File: src/rtl/addr_demux_router.sv
// Single-master, two-slave request router with address decode, ack wait and bus-error timeout.
// Optional ADDR_ALIGN_CHECK_EN: odd addresses are rejected in IDLE with an immediate error completion.
module addr_demux_router #(
  parameter int                           ADDRESS_BUS_WIDTH = 16,
  parameter int                           DATA_BUS_WIDTH    = 16,
  parameter logic [ADDRESS_BUS_WIDTH-1:0] IO_BASE           = 16'hFF00,
  parameter int                           TIMEOUT           = 15
) (
  input  logic                         clk,
  input  logic                         rst,
  input  logic                         m_req,
  input  logic                         m_we,
  input  logic [ADDRESS_BUS_WIDTH-1:0] m_addr,
  input  logic [DATA_BUS_WIDTH-1:0]    m_wdata,
  output logic [DATA_BUS_WIDTH-1:0]    m_rdata,
  output logic                         m_ack,
  output logic                         m_err,
  output logic                         busy,
  output logic                         s0_req,
  output logic                         s0_we,
  output logic [ADDRESS_BUS_WIDTH-1:0] s0_addr,
  output logic [DATA_BUS_WIDTH-1:0]    s0_wdata,
  input  logic [DATA_BUS_WIDTH-1:0]    s0_rdata,
  input  logic                         s0_ack,
  output logic                         s1_req,
  output logic                         s1_we,
  output logic [ADDRESS_BUS_WIDTH-1:0] s1_addr,
  output logic [DATA_BUS_WIDTH-1:0]    s1_wdata,
  input  logic [DATA_BUS_WIDTH-1:0]    s1_rdata,
  input  logic                         s1_ack
);

  localparam int               CNT_W        = $clog2(TIMEOUT + 1);
  localparam logic [CNT_W-1:0] TIMEOUT_LAST = CNT_W'(TIMEOUT - 1);
  localparam logic [CNT_W-1:0] CNT_ONE      = CNT_W'(1);

  typedef enum logic [1:0] {
    ST_IDLE = 2'd0,
    ST_WAIT = 2'd1,
    ST_DONE = 2'd2
  } state_t;

  state_t                       state_q, state_d;
  logic                         we_q, we_d;
  logic                         sel_q, sel_d;
  logic [ADDRESS_BUS_WIDTH-1:0] addr_q, addr_d;
  logic [DATA_BUS_WIDTH-1:0]    wdata_q, wdata_d;
  logic [CNT_W-1:0]             cnt_q, cnt_d;
  logic [DATA_BUS_WIDTH-1:0]    m_rdata_q, m_rdata_d;
  logic                         m_ack_q, m_ack_d;
  logic                         m_err_q, m_err_d;
  logic                         busy_q, busy_d;
  logic                         s0_req_q, s0_req_d, s1_req_q, s1_req_d;
  logic                         s0_we_q, s0_we_d, s1_we_q, s1_we_d;
  logic [ADDRESS_BUS_WIDTH-1:0] s0_addr_q, s0_addr_d, s1_addr_q, s1_addr_d;
  logic [DATA_BUS_WIDTH-1:0]    s0_wdata_q, s0_wdata_d, s1_wdata_q, s1_wdata_d;
  logic                         sel_ack_s;
  logic [DATA_BUS_WIDTH-1:0]    sel_rdata_s;

  // Next-state, transaction latch and completion logic
  always_comb begin
    state_d   = state_q;
    we_d      = we_q;
    sel_d     = sel_q;
    addr_d    = addr_q;
    wdata_d   = wdata_q;
    cnt_d     = cnt_q;
    m_rdata_d = m_rdata_q;
    m_ack_d   = 1'b0;
    m_err_d   = 1'b0;
    if (sel_q) begin
      sel_ack_s   = s1_ack;
      sel_rdata_s = s1_rdata;
    end else begin
      sel_ack_s   = s0_ack;
      sel_rdata_s = s0_rdata;
    end

    case (state_q)
      ST_IDLE: begin
        if (m_req) begin
          we_d    = m_we;
          addr_d  = m_addr;
          wdata_d = m_wdata;
          sel_d   = (m_addr >= IO_BASE);
          cnt_d   = '0;
`ifdef ADDR_ALIGN_CHECK_EN
          if (m_addr[0]) begin
            state_d = ST_DONE;
            m_ack_d = 1'b1;
            m_err_d = 1'b1;
          end else begin
            state_d = ST_WAIT;
          end
`else
          state_d = ST_WAIT;
`endif
        end else begin
          state_d = ST_IDLE;
        end
      end
      ST_WAIT: begin
        // A selected ack in the timeout cycle still counts as a normal completion.
        if (sel_ack_s) begin
          state_d = ST_DONE;
          m_ack_d = 1'b1;
          if (!we_q) begin
            m_rdata_d = sel_rdata_s;
          end else begin
            m_rdata_d = m_rdata_q;
          end
        end else if (cnt_q == TIMEOUT_LAST) begin
          state_d = ST_DONE;
          m_ack_d = 1'b1;
          m_err_d = 1'b1;
          cnt_d   = cnt_q + CNT_ONE;
          if (!we_q) begin
            m_rdata_d = '0;
          end else begin
            m_rdata_d = m_rdata_q;
          end
        end else begin
          cnt_d = cnt_q + CNT_ONE;
        end
      end
      ST_DONE: begin
        state_d = ST_IDLE;
      end
      default: begin
        state_d = ST_IDLE;
      end
    endcase
  end

  // Slave-side outputs follow the next state so they are registered yet aligned with WAIT
  always_comb begin
    busy_d     = (state_d != ST_IDLE);
    s0_req_d   = (state_d == ST_WAIT) && !sel_d;
    s1_req_d   = (state_d == ST_WAIT) && sel_d;
    s0_we_d    = s0_req_d && we_d;
    s1_we_d    = s1_req_d && we_d;
    if (s0_req_d) begin
      s0_addr_d  = addr_d;
      s0_wdata_d = wdata_d;
    end else begin
      s0_addr_d  = '0;
      s0_wdata_d = '0;
    end
    if (s1_req_d) begin
      s1_addr_d  = addr_d;
      s1_wdata_d = wdata_d;
    end else begin
      s1_addr_d  = '0;
      s1_wdata_d = '0;
    end
  end

  // State and output registers
  always_ff @(posedge clk or posedge rst) begin
    if (rst) begin
      state_q    <= ST_IDLE;
      we_q       <= 1'b0;
      sel_q      <= 1'b0;
      addr_q     <= '0;
      wdata_q    <= '0;
      cnt_q      <= '0;
      m_rdata_q  <= '0;
      m_ack_q    <= 1'b0;
      m_err_q    <= 1'b0;
      busy_q     <= 1'b0;
      s0_req_q   <= 1'b0;
      s1_req_q   <= 1'b0;
      s0_we_q    <= 1'b0;
      s1_we_q    <= 1'b0;
      s0_addr_q  <= '0;
      s1_addr_q  <= '0;
      s0_wdata_q <= '0;
      s1_wdata_q <= '0;
    end else begin
      state_q    <= state_d;
      we_q       <= we_d;
      sel_q      <= sel_d;
      addr_q     <= addr_d;
      wdata_q    <= wdata_d;
      cnt_q      <= cnt_d;
      m_rdata_q  <= m_rdata_d;
      m_ack_q    <= m_ack_d;
      m_err_q    <= m_err_d;
      busy_q     <= busy_d;
      s0_req_q   <= s0_req_d;
      s1_req_q   <= s1_req_d;
      s0_we_q    <= s0_we_d;
      s1_we_q    <= s1_we_d;
      s0_addr_q  <= s0_addr_d;
      s1_addr_q  <= s1_addr_d;
      s0_wdata_q <= s0_wdata_d;
      s1_wdata_q <= s1_wdata_d;
    end
  end

  assign m_rdata  = m_rdata_q;
  assign m_ack    = m_ack_q;
  assign m_err    = m_err_q;
  assign busy     = busy_q;
  assign s0_req   = s0_req_q;
  assign s1_req   = s1_req_q;
  assign s0_we    = s0_we_q;
  assign s1_we    = s1_we_q;
  assign s0_addr  = s0_addr_q;
  assign s1_addr  = s1_addr_q;
  assign s0_wdata = s0_wdata_q;
  assign s1_wdata = s1_wdata_q;

endmodule

File: config.mk
export PLATFORM = ihp-sg13g2
export DESIGN_NAME = addr_demux_router
export DESIGN_NICKNAME = d
export VERILOG_FILES = /design/src/rtl/addr_demux_router.sv
export SDC_FILE = /design/constraint.sdc
export NUM_CORES = 1
export LEC_CHECK = 0
export BUFFER_PORTS_ARGS = -buffer_cell sg13g2_buf_2
export CAP_MARGIN = 25
export CORE_MARGIN = 25
export CORE_UTILIZATION = 52
export CTS_CLUSTER_DIAMETER = 200
export CTS_CLUSTER_SIZE = 6
export DETAILED_ROUTE_END_ITERATION = 10
export PLACE_DENSITY = 0.82
export SETUP_SLACK_MARGIN = 0.1
export SLEW_MARGIN = 20
export SYNTH_ARGS = -nofsm -noshare
export SYNTH_HDL_FRONTEND = slang
export SYNTH_SLANG_ARGS = --single-unit
File: constraint.sdc
create_clock -name clk -period 3.37 [get_ports clk]
set_input_delay 0.674 -clock clk [delete_from_list [all_inputs] [get_ports clk]]
set_output_delay 0.674 -clock clk [all_outputs]
set_load 0.02 [all_outputs]
File: ihp-sg13g2_excerpts/config.mk
# Some lines of ihp-sg13g2/config.mk
# A value set with ?= is a default, which the design's own settings replace.
export DONT_USE_CELLS += \
sg13g2_lgcp_1 \
sg13g2_sighold \
sg13g2_slgcp_1 \
sg13g2_dfrbp_2
export MIN_ROUTING_LAYER    ?= Metal2
export MAX_ROUTING_LAYER    ?= Metal5
File: ihp-sg13g2_excerpts/tech.lef
# Some lines of ihp-sg13g2/lef/sg13g2_tech.lef
LAYER Metal1
  TYPE ROUTING ;
  DIRECTION HORIZONTAL ;
  PITCH 0.42 ;
  WIDTH 0.16 ;
END Metal1
LAYER Metal2
  TYPE ROUTING ;
  DIRECTION VERTICAL ;
  PITCH 0.48 ;
  WIDTH 0.20 ;
END Metal2
LAYER Metal3
  TYPE ROUTING ;
  DIRECTION HORIZONTAL ;
  PITCH 0.42 ;
  WIDTH 0.20 ;
END Metal3
LAYER Metal4
  TYPE ROUTING ;
  DIRECTION VERTICAL ;
  PITCH 0.48 ;
  WIDTH 0.20 ;
END Metal4
LAYER Metal5
  TYPE ROUTING ;
  DIRECTION HORIZONTAL ;
  PITCH 0.42 ;
  WIDTH 0.20 ;
END Metal5
# Some lines of ihp-sg13g2/lef/sg13g2_stdcell.lef
SITE CoreSite
  CLASS CORE ;
  SIZE 0.48 BY 3.78 ;
END CoreSite
File: ihp-sg13g2_excerpts/setRC.tcl
# Some lines of ihp-sg13g2/setRC.tcl
# Resistance in kohm and capacitance in pF, per um of wire. Final timing uses extracted values instead.
set_layer_rc -layer Metal2 -resistance 2.53519E-03 -capacitance 1.69121E-04
set_layer_rc -layer Metal3 -resistance 1.54329E-03 -capacitance 1.82832E-04
set_layer_rc -layer Metal4 -resistance 6.31424E-04 -capacitance 1.66454E-04
set_layer_rc -layer Metal5 -resistance 6.84051E-04 -capacitance 8.57431E-05
set_wire_rc -signal -resistance 2.07259E-03 -capacitance 1.73072E-04
set_wire_rc -clock -resistance 2.48603E-03 -capacitance 1.44812E-04
File: ihp-sg13g2_excerpts/cells.lib
/* Excerpt of the cell library that the flow read, with its values unchanged. It holds, for a
   selection of cell families, the type with the most total area after synthesis (run 1). Some cells
   of the worst setup path after layout (run 1) are included. Some of that path's arcs have their
   delay table, in full. Other cells, attributes and tables are omitted. */
/* ihp-sg13g2/lib/sg13g2_stdcell_typ_1p20V_25C.lib */
library (sg13g2_stdcell_typ_1p20V_25C) {
  delay_model : table_lookup;
  capacitive_load_unit (1,pf);
  leakage_power_unit : "1pW";
  time_unit : "1ns";
  voltage_unit : "1V";
  nom_temperature : 25;
  nom_voltage : 1.2;
  operating_conditions (sg13g2_stdcell_typ_1p20V_25C) {
    process : 1;
    temperature : 25;
    voltage : 1.2;
  }
  lu_table_template (TIMING_DELAY_7x7ds1) {
    variable_1 : input_net_transition;
    variable_2 : total_output_net_capacitance;
  }
  cell (sg13g2_a21oi_1) {
    area : 9.072;
    cell_leakage_power : 114.477;
    pin (Y) {
      direction : "output";
      function : "!((A1*A2)+B1)";
    }
    pin (A1) {
      direction : "input";
      capacitance : 0.00301392;
    }
    pin (A2) {
      direction : "input";
      capacitance : 0.00304949;
    }
    pin (B1) {
      direction : "input";
      capacitance : 0.00287829;
    }
  }
  cell (sg13g2_and2_1) {
    area : 9.072;
    pin (X) {
      direction : "output";
      function : "(A*B)";
      timing () {
        related_pin : "B";
        timing_sense : positive_unate;
        timing_type : combinational;
        cell_rise (TIMING_DELAY_7x7ds1) {
          index_1 ("0.0186, 0.0966, 0.174, 0.3294, 0.6408, 1.263, 2.5074");
          index_2 ("0.001, 0.0234, 0.039, 0.0648, 0.108, 0.18, 0.3");
          values ( \
            "0.0708644, 0.139707, 0.183297, 0.254913, 0.374553, 0.573992, 0.906072", \
            "0.101782, 0.171414, 0.21506, 0.286705, 0.406499, 0.60576, 0.938076", \
            "0.12286, 0.19369, 0.237393, 0.309169, 0.428788, 0.628273, 0.960245", \
            "0.153264, 0.226618, 0.270243, 0.341977, 0.461873, 0.661303, 0.993491", \
            "0.194895, 0.275986, 0.319144, 0.390797, 0.510158, 0.709518, 1.04161", \
            "0.249501, 0.343695, 0.388548, 0.460117, 0.57928, 0.778562, 1.11102", \
            "0.321032, 0.436225, 0.485923, 0.559083, 0.679413, 0.879465, 1.2122" \
          );
        }
      }
    }
    pin (A) {
      direction : "input";
      capacitance : 0.00254256;
    }
    pin (B) {
      direction : "input";
      capacitance : 0.00253612;
    }
  }
  cell (sg13g2_and3_1) {
    area : 12.7008;
    cell_leakage_power : 146.662;
    pin (X) {
      direction : "output";
      function : "(A*B*C)";
    }
    pin (A) {
      direction : "input";
      capacitance : 0.00253572;
    }
    pin (B) {
      direction : "input";
      capacitance : 0.00251441;
    }
    pin (C) {
      direction : "input";
      capacitance : 0.00252248;
    }
  }
  cell (sg13g2_dfrbpq_1) {
    area : 48.9888;
    cell_leakage_power : 510.516;
    pin (Q) {
      direction : "output";
      function : "IQ";
    }
    pin (CLK) {
      direction : "input";
      capacitance : 0.00276968;
    }
    pin (D) {
      direction : "input";
      capacitance : 0.00141962;
    }
    pin (RESET_B) {
      direction : "input";
      capacitance : 0.00508666;
    }
    ff (IQ,IQN) {
      clear : "RESET_B'";
      clocked_on : "CLK";
      next_state : "D";
    }
  }
  cell (sg13g2_nand4_1) {
    area : 10.8864;
    pin (Y) {
      direction : "output";
      function : "!(A*B*C*D)";
      timing () {
        related_pin : "D";
        timing_sense : negative_unate;
        timing_type : combinational;
        cell_fall (TIMING_DELAY_7x7ds1) {
          index_1 ("0.0186, 0.0966, 0.174, 0.3294, 0.6408, 1.263, 2.5074");
          index_2 ("0.001, 0.0234, 0.039, 0.0648, 0.108, 0.18, 0.3");
          values ( \
            "0.0829563, 0.26089, 0.383439, 0.585524, 0.924268, 1.4886, 2.429", \
            "0.108794, 0.289985, 0.412895, 0.615797, 0.954387, 1.51909, 2.45905", \
            "0.1265, 0.313436, 0.436884, 0.639755, 0.978807, 1.54337, 2.48389", \
            "0.15249, 0.354015, 0.480567, 0.684932, 1.02435, 1.58912, 2.53059", \
            "0.187634, 0.422377, 0.557601, 0.77073, 1.11463, 1.68012, 2.62139", \
            "0.228723, 0.531543, 0.685669, 0.918641, 1.28188, 1.86062, 2.80524", \
            "0.284925, 0.693449, 0.885356, 1.15815, 1.56272, 2.18255, 3.1595" \
          );
        }
      }
    }
    pin (A) {
      direction : "input";
      capacitance : 0.00287103;
    }
    pin (B) {
      direction : "input";
      capacitance : 0.00301034;
    }
    pin (C) {
      direction : "input";
      capacitance : 0.00302907;
    }
    pin (D) {
      direction : "input";
      capacitance : 0.00299934;
    }
  }
}
=== Word-level counts from Yosys, hierarchy flattened ===
Index checks and enable logic that the tools add are counted.

* $add $sub $neg: 1
* Magnitude comparators: 1
* Equality and inequality tests: 7
* Mux-type cells: 30
* Reduce and logical (&&, ||, !) cells: 11

{| class="wikitable"
|+ Operators by type and width
! cell !! count
|-
| two-way mux 16 bit || 13
|-
| greater-or-equal comparator 16 bit, second input constant || 1
|-
| two-way mux 1 bit || 11
|-
| two-way mux 4 bit || 2
|-
| != test 2 bit, second input constant || 4
|-
| one-hot mux 4 bit (2 select lines) || 1
|-
| nonzero test 2 bit || 3
|-
| adder 4 x 1 -> 4 bit, second input constant || 1
|-
| == test 2 x 1 -> 1 bit, second input constant || 2
|-
| == test 4 bit, second input constant || 1
|-
| logical AND 1 bit || 4
|-
| two-way mux 2 bit || 2
|-
| one-hot mux 2 bit (2 select lines) || 1
|-
| AND reduction 4 bit || 1
|-
| AND reduction 3 bit || 1
|-
| zero test 2 bit || 1
|-
| zero test 1 bit || 1
|}

* Flip-flop bits (word level): 127
* Bits of input ports: 70
* Output and inout port bits: 87
* Word-level logic and storage cells: 68

=== Logic depth before layout (Yosys ltp) ===
Gate-level depths: netlist (run 1).

* Word-level depth: 7
* Depth in mapped cells: 7
* Mapped depth without buffers: 5

=== Least setup slack after synthesis (run 1) ===
OpenSTA, ideal clock, no wires.

* Kind: input to register
* Start point: input port m_req
* End point: register s1_addr_q[0], in the netlist s1_addr[0]
* Library setup time: 0.116 ns
* Data arrival time: 1.424 ns
* Required time: 3.254 ns
* Setup slack: 1.830 ns
* Cell stages on the path: 7
* Buffers on the path: 3
* Cell sequence: buf_8 -> inv_1 -> or4_1 -> a221oi_1 -> buf_4 -> buf_8 -> and2_1

* Longest elaborated chain between the ends: 5
* Elaborated cells between the ends (all ways): 9
* Those cells by class: 1 x eq/ne; 7 x mux; 1 x reduce/logical

{| class="wikitable"
|+ RTL lines
! what !! line !! RTL
|-
| from (decl) || 11 || <nowiki>input logic m_req,</nowiki>
|-
| two-way mux 1 bit || 81 || <nowiki>if (m_req) begin</nowiki>
|-
| one-hot mux 2 bit (2 select lines) || 79 || <nowiki>case (state_q)</nowiki>
|-
| == test 2 x 1 -> 1 bit || 139 || <nowiki>s1_req_d = (state_d == ST_WAIT) && sel_d;</nowiki>
|-
| logical AND 1 bit || 139 ||
|-
| two-way mux 16 bit * || 149 || <nowiki>if (s1_req_d) begin</nowiki>
|-
| via s1_addr_d[0] || 55 || <nowiki>logic [ADDRESS_BUS_WIDTH-1:0] s0_addr_q, s0_addr_d, s1_addr_q, s1_addr_d;</nowiki>
|-
| to (signal assigned) || 195 || <nowiki>s1_addr_q <= s1_addr_d;</nowiki>
|-
| to (decl) || 55 ||
|}

The timed path passes the listed nets; every way through them passes the cells marked *.
A chain may end at the register's enable or synchronous reset.

=== Worst setup path after layout (run 1) ===
* Start point: input port m_addr[9]
* End point: register s1_wdata_q[12], in the netlist s1_wdata[12]

* Longest elaborated chain between the ends: 5

{| class="wikitable"
|+ RTL lines
! what !! line !! RTL
|-
| from (decl) || 13 || <nowiki>input logic [ADDRESS_BUS_WIDTH-1:0] m_addr,</nowiki>
|-
| greater-or-equal comparator 16 bit || 85 || <nowiki>sel_d = (m_addr >= IO_BASE);</nowiki>
|-
| two-way mux 1 bit || 81 ||
|-
| two-way mux 1 bit || 79 ||
|-
| logical AND 1 bit || 139 ||
|-
| two-way mux 16 bit || 149 ||
|-
| via s1_wdata_d[12] || 56 || <nowiki>logic [DATA_BUS_WIDTH-1:0] s0_wdata_q, s0_wdata_d, s1_wdata_q, s1_wdata_d;</nowiki>
|-
| to (signal assigned) || 197 || <nowiki>s1_wdata_q <= s1_wdata_d;</nowiki>
|-
| to (decl) || 56 ||
|}

The timed path passes the listed nets, and every way through them passes these cells.

=== Use of the excerpt's cells after synthesis (run 1) ===
{| class="wikitable"
|+ Cells by type
! cell !! count !! total area (µm²)
|-
| dfrbpq_1 || 126 || 6172.6
|-
| and3_1 || 33 || 419.1
|-
| and2_1 || 37 || 335.7
|-
| a21oi_1 || 35 || 317.5
|-
| nand4_1 || 2 || 21.8
|-
| other types (23) || 180 || 1690.4
|-
| all cells || 413 || 8957.1
|}

=== Cell delays on the worst setup path of the routed design (run 1) ===
With extracted wires. A load is pins plus wire; the timer also models wire resistance, so a delay can differ from the table's value at that load.

* Kind: input to register
* Arrival at the input port: 0.6740 ns

{| class="wikitable"
|+ Arcs
! cell !! pins !! edge in and out !! input wire delay (ns) !! input transition (ns) !! fanout !! load (pF) !! cell delay (ns) !! arrival at the output (ns)
|-
| buf_2 || A->X || rise->rise || 0.0000 || 0.0001 || 2 || 0.0093 || 0.0598 || 0.7339
|-
| nand4_1 || D->Y || rise->fall || 0.0001 || 0.0293 || 1 || 0.0085 || 0.1463 || 0.8802
|-
| or4_1 || C->X || fall->fall || 0.0002 || 0.1255 || 2 || 0.0071 || 0.2238 || 1.1043
|-
| a221oi_1 || B1->Y || fall->rise || 0.0000 || 0.0539 || 8 || 0.0324 || 0.3892 || 1.4935
|-
| buf_1 || A->X || rise->rise || 0.0002 || 0.4541 || 8 || 0.0386 || 0.2629 || 1.7566
|-
| buf_1 || A->X || rise->rise || 0.0007 || 0.1643 || 8 || 0.0345 || 0.1985 || 1.9558
|-
| and2_1 || B->X || rise->rise || 0.0005 || 0.1465 || 1 || 0.0042 || 0.1253 || 2.0816
|}

* Data arrival time: 2.0816 ns
* Required time: 3.6703 ns
* Setup slack: 1.5887 ns

==> summary by stage, run 1 <==
Cells and area
In the final layout, the multi-input gates occupy 2200 sq um. The antenna diode count is 0. The register area is 6170 sq um.

Fill cells in the final layout number 770. Relative to the synthesized area, the layout overhead comes to 26.6%. Cells fill 67.6% of the core in the end. Leaving out fill and tap cells, the most frequent cells in the layout are buf_2 (156), dfrbpq_1 (126), inv_1 (57).

The final layout contains 717 nets. Leaving out fill and tap cells, the most frequent cell in the layout is buf_2. Of the cells placed in the final design, the portion with a size suffix greater than 1 is 32.3%. Once layout is done, the placed cells without fillers occupy 11300 sq um. The final non-filler cell total is 647.

Setup path
The arrival time of the worst setup path is 2.08 ns. The number of cells traversed by the worst register-to-register path is 6. The classification of the worst setup path is input pin to register. The element type at the critical path end is a register. STA classifies the critical path startpoint as an input pin. The critical path starts at m_addr[9]. The internal reg-to-reg setup slack is 1.67 ns.

Data on the critical path is required at its endpoint by 3.67 ns. The worst register-to-register path begins at sel_q. The end of the critical path is s1_wdata[12].

The endpoint identified for the worst register-to-register timing path is s1_wdata[12]. Along the worst path, the maximum fanout reaches 8.

CTS
The clock passes through at most 3 buffers. The post-CTS repair timing setup buffer count is 0. Counting every sink on the clock net gives 126. TritonCTS built the clock tree. The level count of the clock H-tree is 5. Buffers inserted to repair hold after CTS numbered 0. The clock reaches the later pin of the worst-skew pair after 0.42 ns. The clock transition time at the flip-flop clock pins of the worst setup and hold paths is 0.03 ns. The clock tree root driver cell is buf_4.

The post-CTS resize count is 0. The clock buffer count from CTS is 49.

Logic synthesis
The share of the Yosys chip area taken by registers is 68.9%. The number of nets in the synthesized netlist is 483. Summed over its instances, the top area cell type makes up 68.9% of the synthesized netlist area.

The cell area after synthesis is 8960 sq um. The synthesized design contains 126 register bits. Counting every instance in the synthesized netlist gives 413. The count of distinct cell types in the synthesized netlist is 28.

A synthesized cell averages 21.7 sq um. Yosys attributes the largest share of cell area to dfrbpq_1 (69%), and3_1 (4.7%), and2_1 (3.7%). The cell taking the most area after synthesis is dfrbpq_1.

For this run, the number of Yosys warnings is 1.

Floorplan
The die is 181 microns wide. The number of placed I/O pins is 157. The full die area is 32900 sq um.

The floorplan step set the die height to 181 microns. The site row count is 34. The tap cell instance count is 0. The core area is 16800 sq um. For this configuration, the core starts out at a cell density of 53.4%.

GRT
The initial antenna violation count is 0. For this run, the total global-route usage over all layers was measured as 8.04%. The pin count of the biggest net entering global routing is 17.

The global-route wire length before repair is 29900 microns. The aggregate global routing overflow is 0. The number of global-route vias before repair is 4044.

Placed design
The cell area after placement is 10500 sq um. The weighted congestion at the end of routability-driven global placement is 0.594. Once placement completed, the tool counted placed cells totaling 596. The minimum setup slack after placement is 1.13 ns. Input and output buffers added on the ports amount to 156. The final HPWL from detailed placement is 15400 microns.

Detailed routing
After detailed routing, the number of vias per cell comes to 5.84. The routed wire length per instance is 30.2 microns. The via total after detailed routing is 3778. Summed over all layers, the routed wires come to 19500 microns. The post-route DRC violation count is 0. The starting DRC count in detailed routing is 190. The count of antenna-violating nets left after detailed routing is 0. The number of detailed-route iterations in the first pass is 4.

Timing
The final max-slew violation count is 0. The number of max-fanout violations in the final report is 1. Setup repair after global routing left no endpoint under its margin. Measured against its own limit, the worst slew margin works out to 81.9%.

The number of failing setup endpoints in the final timing report is 0. The post-route clock period utilization is 52.9%. For the pin with the worst max-slew slack, the measured transition is 0.454 ns.

The worst path setup slack after routing is 1.59 ns. The clock skew after layout is 0.00778 ns. The setup TNS is 0 ns. Derived from the worst setup path, the maximum achievable clock frequency is 0.561 GHz. The post-route worst hold slack is 0.316 ns. The routed design could run at a clock period as short as 1.78 ns. The number of hold violations in the final report is 0.

Pwr
The post-route total power is 4.77 mW. The power per unit of standard cell area is 421 nW/um^2. The highest ir drop seen on vdd is 9250 uV. The analysis attributes to cell leakage a power of 420 nW.

Outcome
The run finished, with violations left. The checks that failed: fanout limit.

Min path
The worst hold path belongs to the class register to register. The worst hold path begins at m_rdata[6].

Job
The number of max-cap violations is 0.
[sequential cells by signal (all words and copies together) (netlist names)]
signal,cells
addr_q,16
busy,1
cnt_q,4
m_ack,1
m_err,1
m_rdata,16
s0_addr,16
s0_req,1
s0_wdata,16
s0_we,1
s1_addr,16
s1_req,1
s1_wdata,16
s1_we,1
sel_q,1
state_q,1
wdata_q,16
we_q,1
[critical path: stages]
cell	delay [ns]
buf_2	0.06
nand4_1	0.15
or4_1	0.22
a221oi_1	0.39
buf_1	0.26
buf_1	0.20
and2_1	0.13
[report_power, final]
group	switching [mW]	internal [mW]
clock	0.415	0.705
combinational	0.564	0.343
sequential	0.105	2.64
[layout make-up]
| type | instances | share of cell area (%) |
|---|---|---|
| Timing Repair Buffer | 209 | 15.9 |
| Clock buffer | 49 | 7.55 |
| Clock inverter | 2 | 0.0960 |
| Inverter | 55 | 2.64 |
| Multi-Input combinational cell | 206 | 19.4 |
| Sequential cell | 126 | 54.4 |
[per-layer routing]
| layer | up-vias | share of wire, % | wire [microns] | global-route usage, % |
|---|---|---|---|---|
| Metal1 | 1951 | - | - | - |
| Metal2 | 1768 | 54 | 10600 | 20.7 |
| Metal3 | 59 | 44 | 8640 | 12.4 |
| Metal4 | 0 | 1.4 | 281 | 0 |
| Metal5 | - | 0 | 0 | 0 |
[kinds of logic after synthesis]
logic type / count (synthesis) / synth area share [%]
AND/OR/NAND/NOR: 127 / 14.2
flip-flops: 126 / 68.9
buffers and inverters: 81 / 6.52
AO/OA/AOI/OAI: 61 / 6.70
multiplexers: 17 / 3.46
XOR/XNOR: 1 / 0.162
[worst min path at each step]
stage                     cells past startpoint          to
after floorplan                               2    cnt_q[3]
after global placement                        2    cnt_q[3]
after detailed placement                      1  m_rdata[6]
after CTS                                     1  m_rdata[6]
after global routing                          1  m_rdata[3]
final                                         1  m_rdata[6]
[synthesized netlist by cell type (all sizes together)]
master / number
dfrbpq: 126
inv: 55
and2: 37
a21oi: 36
nor3: 36
and3: 33
buf: 26
mux2: 17
a22oi: 16
o21ai: 6
nor2: 5
nand2: 4
nand3: 4
a21o: 2
nand4: 2
nor2b: 2
or2: 2
a221oi: 1
nand2b: 1
or4: 1
xor2: 1
Note: power is estimated with default switching activity, not from simulation.
==> run 2: changes to the inputs <==
--- a/config.mk
+++ b/config.mk
@@ -8,11 +8,11 @@
 export BUFFER_PORTS_ARGS = -buffer_cell sg13g2_buf_2
 export CAP_MARGIN = 25
 export CORE_MARGIN = 25
-export CORE_UTILIZATION = 52
+export CORE_UTILIZATION = 47
 export CTS_CLUSTER_DIAMETER = 200
 export CTS_CLUSTER_SIZE = 6
 export DETAILED_ROUTE_END_ITERATION = 10
-export PLACE_DENSITY = 0.82
+export PLACE_DENSITY = 0.78
 export SETUP_SLACK_MARGIN = 0.1
 export SLEW_MARGIN = 20
 export SYNTH_ARGS = -nofsm -noshare
==> constraint.sdc (replaced) <==
create_clock -name clk -period 1.53 [get_ports clk]
set_input_delay 0.306 -clock clk [delete_from_list [all_inputs] [get_ports clk]]
set_output_delay 0.306 -clock clk [all_outputs]
set_load 0.02 [all_outputs]
==> run 2 against run 1 <==
The flow still finishes with violations (fanout limit). Global-route usage shrank 0.33 points. Clock power grew 120%. Combinational power grew 120%. Sequential power grew 120%. Critical path type is now register to register. Setup slack lost 1.4 ns. Via count shrank 0.64%. Non-clock buffer count grew 14. Critical path depth shrank 1. Wire length grew 3.4%. Sequential share of layout area shrank 0.74 points.
==> summary by stage, run 2 (same netlist as run 1, synthesis figures left out) <==
Detailed routing
The via total after detailed routing was 3754 (-0.64%). The number of detailed-route iterations in the first pass is 4 (unchanged). The starting DRC count in detailed routing is 247 (+30%).

The post-route DRC violation count is 0 (unchanged). The wire length on Metal3 came to 9340 microns (+8.1%). The Metal2 wire length is 10600 microns (-0.44%).

The via density per instance is 5.68 (-2.7%). The total wire length after detailed routing was 20200 microns (+3.4%). The length of routed Metal4 wiring was 300 microns (+6.8%). The count of antenna-violating nets left after detailed routing is 0 (unchanged). The routed wire length per instance came to 30.6 microns (+1.2%).

CTS
The clock transition time at the flip-flop clock pins of the worst setup and hold paths is 0.04 ns (about the same). The clock insertion delay at the later pin of the skew report is 0.43 ns (about the same). The number of buffers on the longest clock path was 3 (unchanged). The clock buffer count from CTS was 49 (unchanged). The level count of the clock H-tree came to 5 (unchanged). The count of hold-fix buffers inserted at cts came to 0 (unchanged).

TritonCTS built the clock tree. The clock tree root driver cell is buf_4. The clock sink total is 126 (unchanged).

Floorplan
The die height is 188 microns (+3.8%). The full die area is 35400 sq um (+7.6%). The site row count came to 36 (+5.9%).

The initial core utilization is 48.0% (-5.4 points). The tap cell instance count is 0 (unchanged). The floorplan die width is 188 microns (+3.8%). The number of placed I/O pins is 157 (unchanged). The core area was 18700 sq um (+11%).

Cells and area
The antenna diode count came to 0 (unchanged). The area growth from synthesis to layout is 28.3%. The layout cell share with drive strength beyond 1 was 34.2% (+1.9 points). The final net count is 731 (+2.0%). The most common cell after layout, fill and taps aside is buf_2.

The library cells used most frequently in the layout, excluding fill and tap cells, are buf_2 (170), dfrbpq_1 (126), inv_1 (56).

Timing
The setup TNS is 0 ns (unchanged). The worst path setup slack after routing is 0.216 ns (-1.37 ns). The transition at the pin with the smallest max-transition slack was 0.355 ns (-0.0989 ns).

The shortest clock period the worst path allows after layout is 1.31 ns. Setup repair after global routing left no endpoint under its margin. The number of hold violations in the final report was 0 (unchanged).

The post-route clock period utilization is 85.9%. Derived from the worst setup path, the maximum achievable clock frequency is 0.761 GHz. The final max-slew violation count came to 0 (unchanged).

The relative slew slack is 85.8% (+3.9 points). The number of failing setup endpoints in the final timing report is 0 (unchanged). The clock skew after layout is 0.00822 ns (+0.000434 ns). The number of max-fanout violations in the final report came to 1 (unchanged).

GRT
The pin count of the biggest net entering global routing is 17 (unchanged). The number of global-route vias before repair is 4120 (+1.9%). The initial antenna violation count is 0 (unchanged). The total routing resource utilization after global routing is 7.70% (-0.33 points). The aggregate global routing overflow is 0 (unchanged). The global-route wire length before repair came to 30600 microns (+2.4%).

Placed design
The count of buffers from port buffering is 156 (unchanged). The minimum setup slack after placement is 0.0276 ns (-1.10 ns). The final HPWL from detailed placement is 15700 microns (+2.4%). The weighted congestion at the end of routability-driven global placement came to 0.593 (-0.22%).

Setup path
The delay of the slowest cell on the worst path came to 0.28 ns (-0.11 ns). The maximum fanout along the worst path is 8 (unchanged). The internal reg-to-reg setup slack is 0.22 ns (-1.45 ns). The startpoint kind of the worst setup timing path is a register. The critical path goes through mux2_2, buf_1, a21oi_2, nor3_2, buf_8, mux2_1. The data required time at the worst endpoint is 1.83 ns (-1.84 ns). The slowest stage of the critical path belongs to the cell nor3_2. The element type at the critical path end is a register.

The arrival time of the worst setup path was 1.61 ns (-0.47 ns). The setup path with the least slack is of type register to register.

Pwr
The power per unit of standard cell area is 920 nW/um^2 (+120%). The highest ir drop seen on vdd came to 6750 uV (-27%). The static leakage power is 530 nW (+26%).

Job
The number of max-cap violations is 0 (unchanged).

Outcome
The checks that failed: fanout limit. The flow ran to the end, but the final reports show violations.

Min path
The type of the tightest min-delay check is input pin to asynchronous set/reset pin.
run 2: cell types whose count changed in the layout (fill, tap and decap cells not counted), sizes merged:
cell / previous run / this run
buf: 258 / 272
run 2: metal layers:
| metal | vias to the layer above | share of wire (%) | track usage, % |
|---|---|---|---|
| Metal2 | 1736 | 52 | 18.8 |
| Metal1 | 1973 | - | - |
| Metal4 | 0 | 1.5 | 0 |
| Metal3 | 45 | 46 | 12.6 |
| Metal5 | - | 0 | 0 |
run 2: power breakdown:
part	switching (mW)	internal [mW]
clock	0.935	1.55
combinational	1.23	0.800
sequential	0.231	5.82
run 2: area by class of cell:
cell class,instances,area (sq um)
clock buffer,49,856
clock inverter,2,10.9
fill,928,7190
inverter,55,305
multi-input combinational,206,2200
sequential,126,6170
timing repair buffer,223,1950
run 2: what timing repair did:
action / 4_1_cts / 5_1_grt
resized for setup: 0 / 1
hold endpoints to repair: 0 / 0
setup buffers: 0 / 0
setup endpoints to repair: 0 / 8
run 2: stage by stage:
| step | power [mW] | instance area, sq um | hold WS (ns) | instances | utilization, % |
|---|---|---|---|---|---|
| floorplan | 7.24 | 8960 | 0.286 | 413 | - |
| global placement | 8.06 | 10600 | 0.301 | 610 | 56.9 |
| detailed placement | 8.14 | 10600 | 0.309 | 610 | 56.9 |
| CTS | 10.6 | 11500 | 0.112 | 661 | 61.5 |
| global route | 11.0 | 11500 | 0.106 | 661 | 61.5 |
| finish | 10.6 | 11500 | 0.127 | 661 | 61.5 |
run 2: path summary, 6_finish.rpt:
path	startpoint	end	cells after the start
setup / recovery	sel_q	m_rdata[10]	6
hold / removal	rst	s0_addr[9]	2
setup reg to reg	sel_q	m_rdata[10]	6
hold reg to reg	m_rdata[6]	m_rdata[6]	1
max in group asynchronous	rst	m_rdata[7]	4
min in group clk	m_addr[5]	s0_addr[5]	4
run 2: critical path: cells and delay by family, from the launching register on:
family                 cells  cell delay [ns]
muxes                      2             0.34
buffers and inverters      2             0.31
and+or+nand+nor            1             0.28
DFF                        1             0.21
AOI/OAI and AO/OA          1             0.06
==> run 3: changes to the inputs <==
--- a/config.mk
+++ b/config.mk
@@ -7,12 +7,14 @@
 export LEC_CHECK = 0
 export BUFFER_PORTS_ARGS = -buffer_cell sg13g2_buf_2
 export CAP_MARGIN = 25
+export CELL_PAD_IN_SITES_DETAIL_PLACEMENT = 1
+export CELL_PAD_IN_SITES_GLOBAL_PLACEMENT = 1
 export CORE_MARGIN = 25
-export CORE_UTILIZATION = 47
+export CORE_UTILIZATION = 38
 export CTS_CLUSTER_DIAMETER = 200
 export CTS_CLUSTER_SIZE = 6
 export DETAILED_ROUTE_END_ITERATION = 10
-export PLACE_DENSITY = 0.78
+export PLACE_DENSITY_LB_ADDON = 0.1
 export SETUP_SLACK_MARGIN = 0.1
 export SLEW_MARGIN = 20
 export SYNTH_ARGS = -nofsm -noshare
==> constraint.sdc (replaced) <==
create_clock -name clk -period 1.53 [get_ports clk]
set_input_delay 0.0765 -clock clk [delete_from_list [all_inputs] [get_ports clk]]
set_output_delay 0.0765 -clock clk [all_outputs]
set_load 0.02 [all_outputs]
==> run 3 against run 2 <==
The flow still finishes with violations (fanout limit). First-iteration DRC count shrank 31%. Total power up 19%. Critical path depth did not move. Non-clock buffer count grew 57. Hold slack got worse by 0.11 ns. Global-route usage decreased by 0.11 points. Register-to-register slack got worse by 0.02 ns. Via count grew 6.2%. Critical endpoint is now m_rdata[3].
==> summary by stage, run 3 (same netlist as run 1, synthesis figures left out) <==
Outcome
The run finished, with violations left. The checks that failed: fanout limit.

Job
The number of max-cap violations is 0 (unchanged).

Setup path
The worst setup path is captured at a register. The maximum fanout along the worst path is 7 (-1). The data required time at the worst endpoint is 1.77 ns (-0.06 ns). The slowest stage cell on the critical path is dlygate4sd3_1. The arrival time of the worst setup path came to 1.58 ns (-0.03 ns). The worst setup path is of the register to register kind. Walking the worst path, the cells encountered are and2_1, buf_1, a22oi_1, dlygate4sd3_1, inv_1, mux2_1.

The startpoint kind of the worst setup timing path is a register. The delay of the slowest cell on the worst path is 0.40 ns (+0.12 ns).

Timing
The number of hold violations in the final report is 0 (unchanged). The final max-slew violation count was 0 (unchanged). The transition at the pin with the smallest max-transition slack is 0.239 ns (-0.116 ns). The clock skew after layout is 0.00471 ns (-0.00351 ns). The post-route worst hold slack came to 0.0194 ns (-0.108 ns).

The number of failing setup endpoints in the final timing report is 0 (unchanged). The achievable frequency was 0.749 GHz (-1.6%). The number of max-fanout violations in the final report came to 1 (unchanged).

The relative slew slack is 90.5% (+4.6 points). Setup repair after global routing left no endpoint under its margin. The shortest clock period the worst path allows after layout is 1.34 ns (+0.0215 ns). The post-route clock period utilization is 87.3% (+1.4 points). The setup TNS was 0 ns (unchanged).

Cells and area
Leaving out fill and tap cells, the most frequent cells in the layout are buf_2 (165), dfrbpq_1 (126), dlygate4sd3_1 (61). The area growth from synthesis to layout is 46.6%. The layout cell share with drive strength beyond 1 is 31.3% (-2.9 points). The final net count is 788 (+7.8%).

The final non-filler cell total is 718 (+8.6%). The antenna diode count is 0 (unchanged). Leaving out fill and tap cells, the most frequent cell in the layout is buf_2.

Detailed routing
The wire length on Metal3 is 9970 microns (+6.7%). The starting DRC count in detailed routing is 170 (-31%). The number of detailed-route iterations in the first pass came to 4 (unchanged). The count of antenna-violating nets left after detailed routing is 0 (unchanged). The length of routed Metal4 wiring is 266 microns (-11%).

The routed wire length per instance is 32.5 microns (+6.4%). The post-route DRC violation count was 0 (unchanged). The via total after detailed routing came to 3986 (+6.2%).

The via density per instance came to 5.55 (-2.2%). The Metal2 wire length is 13100 microns (+24%). The highest metal layer carrying signal wires in the routed design is Metal4.

The total wire length after detailed routing is 23400 microns (+16%).

Floorplan
The core area came to 23100 sq um (+24%). The tap cell instance count is 0 (unchanged). The die height is 204 microns (+8.2%). The number of placed I/O pins was 157 (unchanged). The initial core utilization is 38.8% (-9.1 points). The full die area is 41400 sq um (+17%). The site row count is 40 (+11%). The floorplan die width is 204 microns (+8.2%).

CTS
The number of buffers on the longest clock path is 3 (unchanged). The clock buffer count from CTS is 49 (unchanged). The level count of the clock H-tree came to 5 (unchanged). The clock tree from TritonCTS is done. The clock insertion delay at the later pin of the skew report is 0.36 ns (-0.07 ns). The clock sink total is 126 (unchanged). The clock tree root driver cell is buf_8. The clock transition time at the flip-flop clock pins of the worst setup and hold paths is 0.02 ns (-0.02 ns).

Min path
The type of the tightest min-delay check is input pin to register.

GRT
The number of global-route vias before repair is 4548 (+10%). The global-route wire length before repair came to 34900 microns (+14%). The total routing resource utilization after global routing came to 7.59% (-0.11 points).

The pin count of the biggest net entering global routing is 17 (unchanged). The initial antenna violation count is 0 (unchanged). The aggregate global routing overflow is 0 (unchanged).

Pwr
The static leakage power is 674 nW (+27%). The highest ir drop seen on vdd is 7260 uV (+7.5%). The power per unit of standard cell area is 954 nW/um^2 (+3.8%). The post-route total power is 12.5 mW (+19%).

Placed design
The count of placed standard cells including taps is 604 (-0.98%). The weighted congestion at the end of routability-driven global placement was 0.594 (+0.15%). The final HPWL from detailed placement is 17200 microns (+9.2%). The count of buffers from port buffering came to 156 (unchanged).
==> run 3: worst paths after layout <==
kind	end	slack, ns	depth (start not counted)	from
max	m_rdata[3]	0.19	6	sel_q
min	m_rdata[8]	0.02	4	s1_rdata[8]
max reg2reg	m_rdata[3]	0.19	6	sel_q
min reg2reg	m_rdata[11]	0.31	1	m_rdata[11]
max in group asynchronous	s1_wdata[4]	1.02	4	rst
min in group asynchronous	s0_wdata[14]	0.10	3	rst
==> run 3: critical path: cells and delay by family (launching register included) <==
kind                   cells  cell delay, ns
buffers and inverters      3            0.59
AOI/OAI and AO/OA          1            0.08
and+or+nand+nor            1            0.22
DFF                        1            0.22
muxes                      1            0.10
==> run 3: final cells by class <==
| cell class | count | area [sq um] |
|---|---|---|
| fillers | 1407 | 9950 |
| flip-flops and latches | 126 | 6170 |
| repair buffers | 280 | 2930 |
| multi-input cells | 206 | 2210 |
| clock buffers | 49 | 1500 |
| inverters | 55 | 301 |
| clock inverters | 2 | 10.9 |
==> run 3: power breakdown <==
part,switching (mW),internal (mW)
sequential,0.237,5.83
clock,1.20,3.10
combinational,1.27,0.885
==> run 3: metal layers <==
layer / vias to the layer above / track usage (%)
Metal5: - / 0
Metal4: 0 / 0.0846
Metal3: 40 / 11.5
Metal2: 1850 / 19.7
Metal1: 2096 / -
==> run 3: what timing repair did <==
action,4_1_cts,5_1_grt
resized for setup,1,5
endpoints found under the setup margin,2,27
endpoints found under the hold margin,76,0
setup buffers,0,2
hold buffers,61,0
gates cloned,0,0
pin swaps,0,1
==> run 3: stage by stage <==
stage | util [%] | cell area (sq um) | worst slack [ns]
global placement | 45.8 | 10600 | 0.0989
finish | 56.9 | 13100 | 0.194
CTS | 56.7 | 13100 | 0.113
detailed placement | 45.8 | 10600 | 0.102
global route | 56.9 | 13100 | 0.110
floorplan | - | 8960 | 0.142
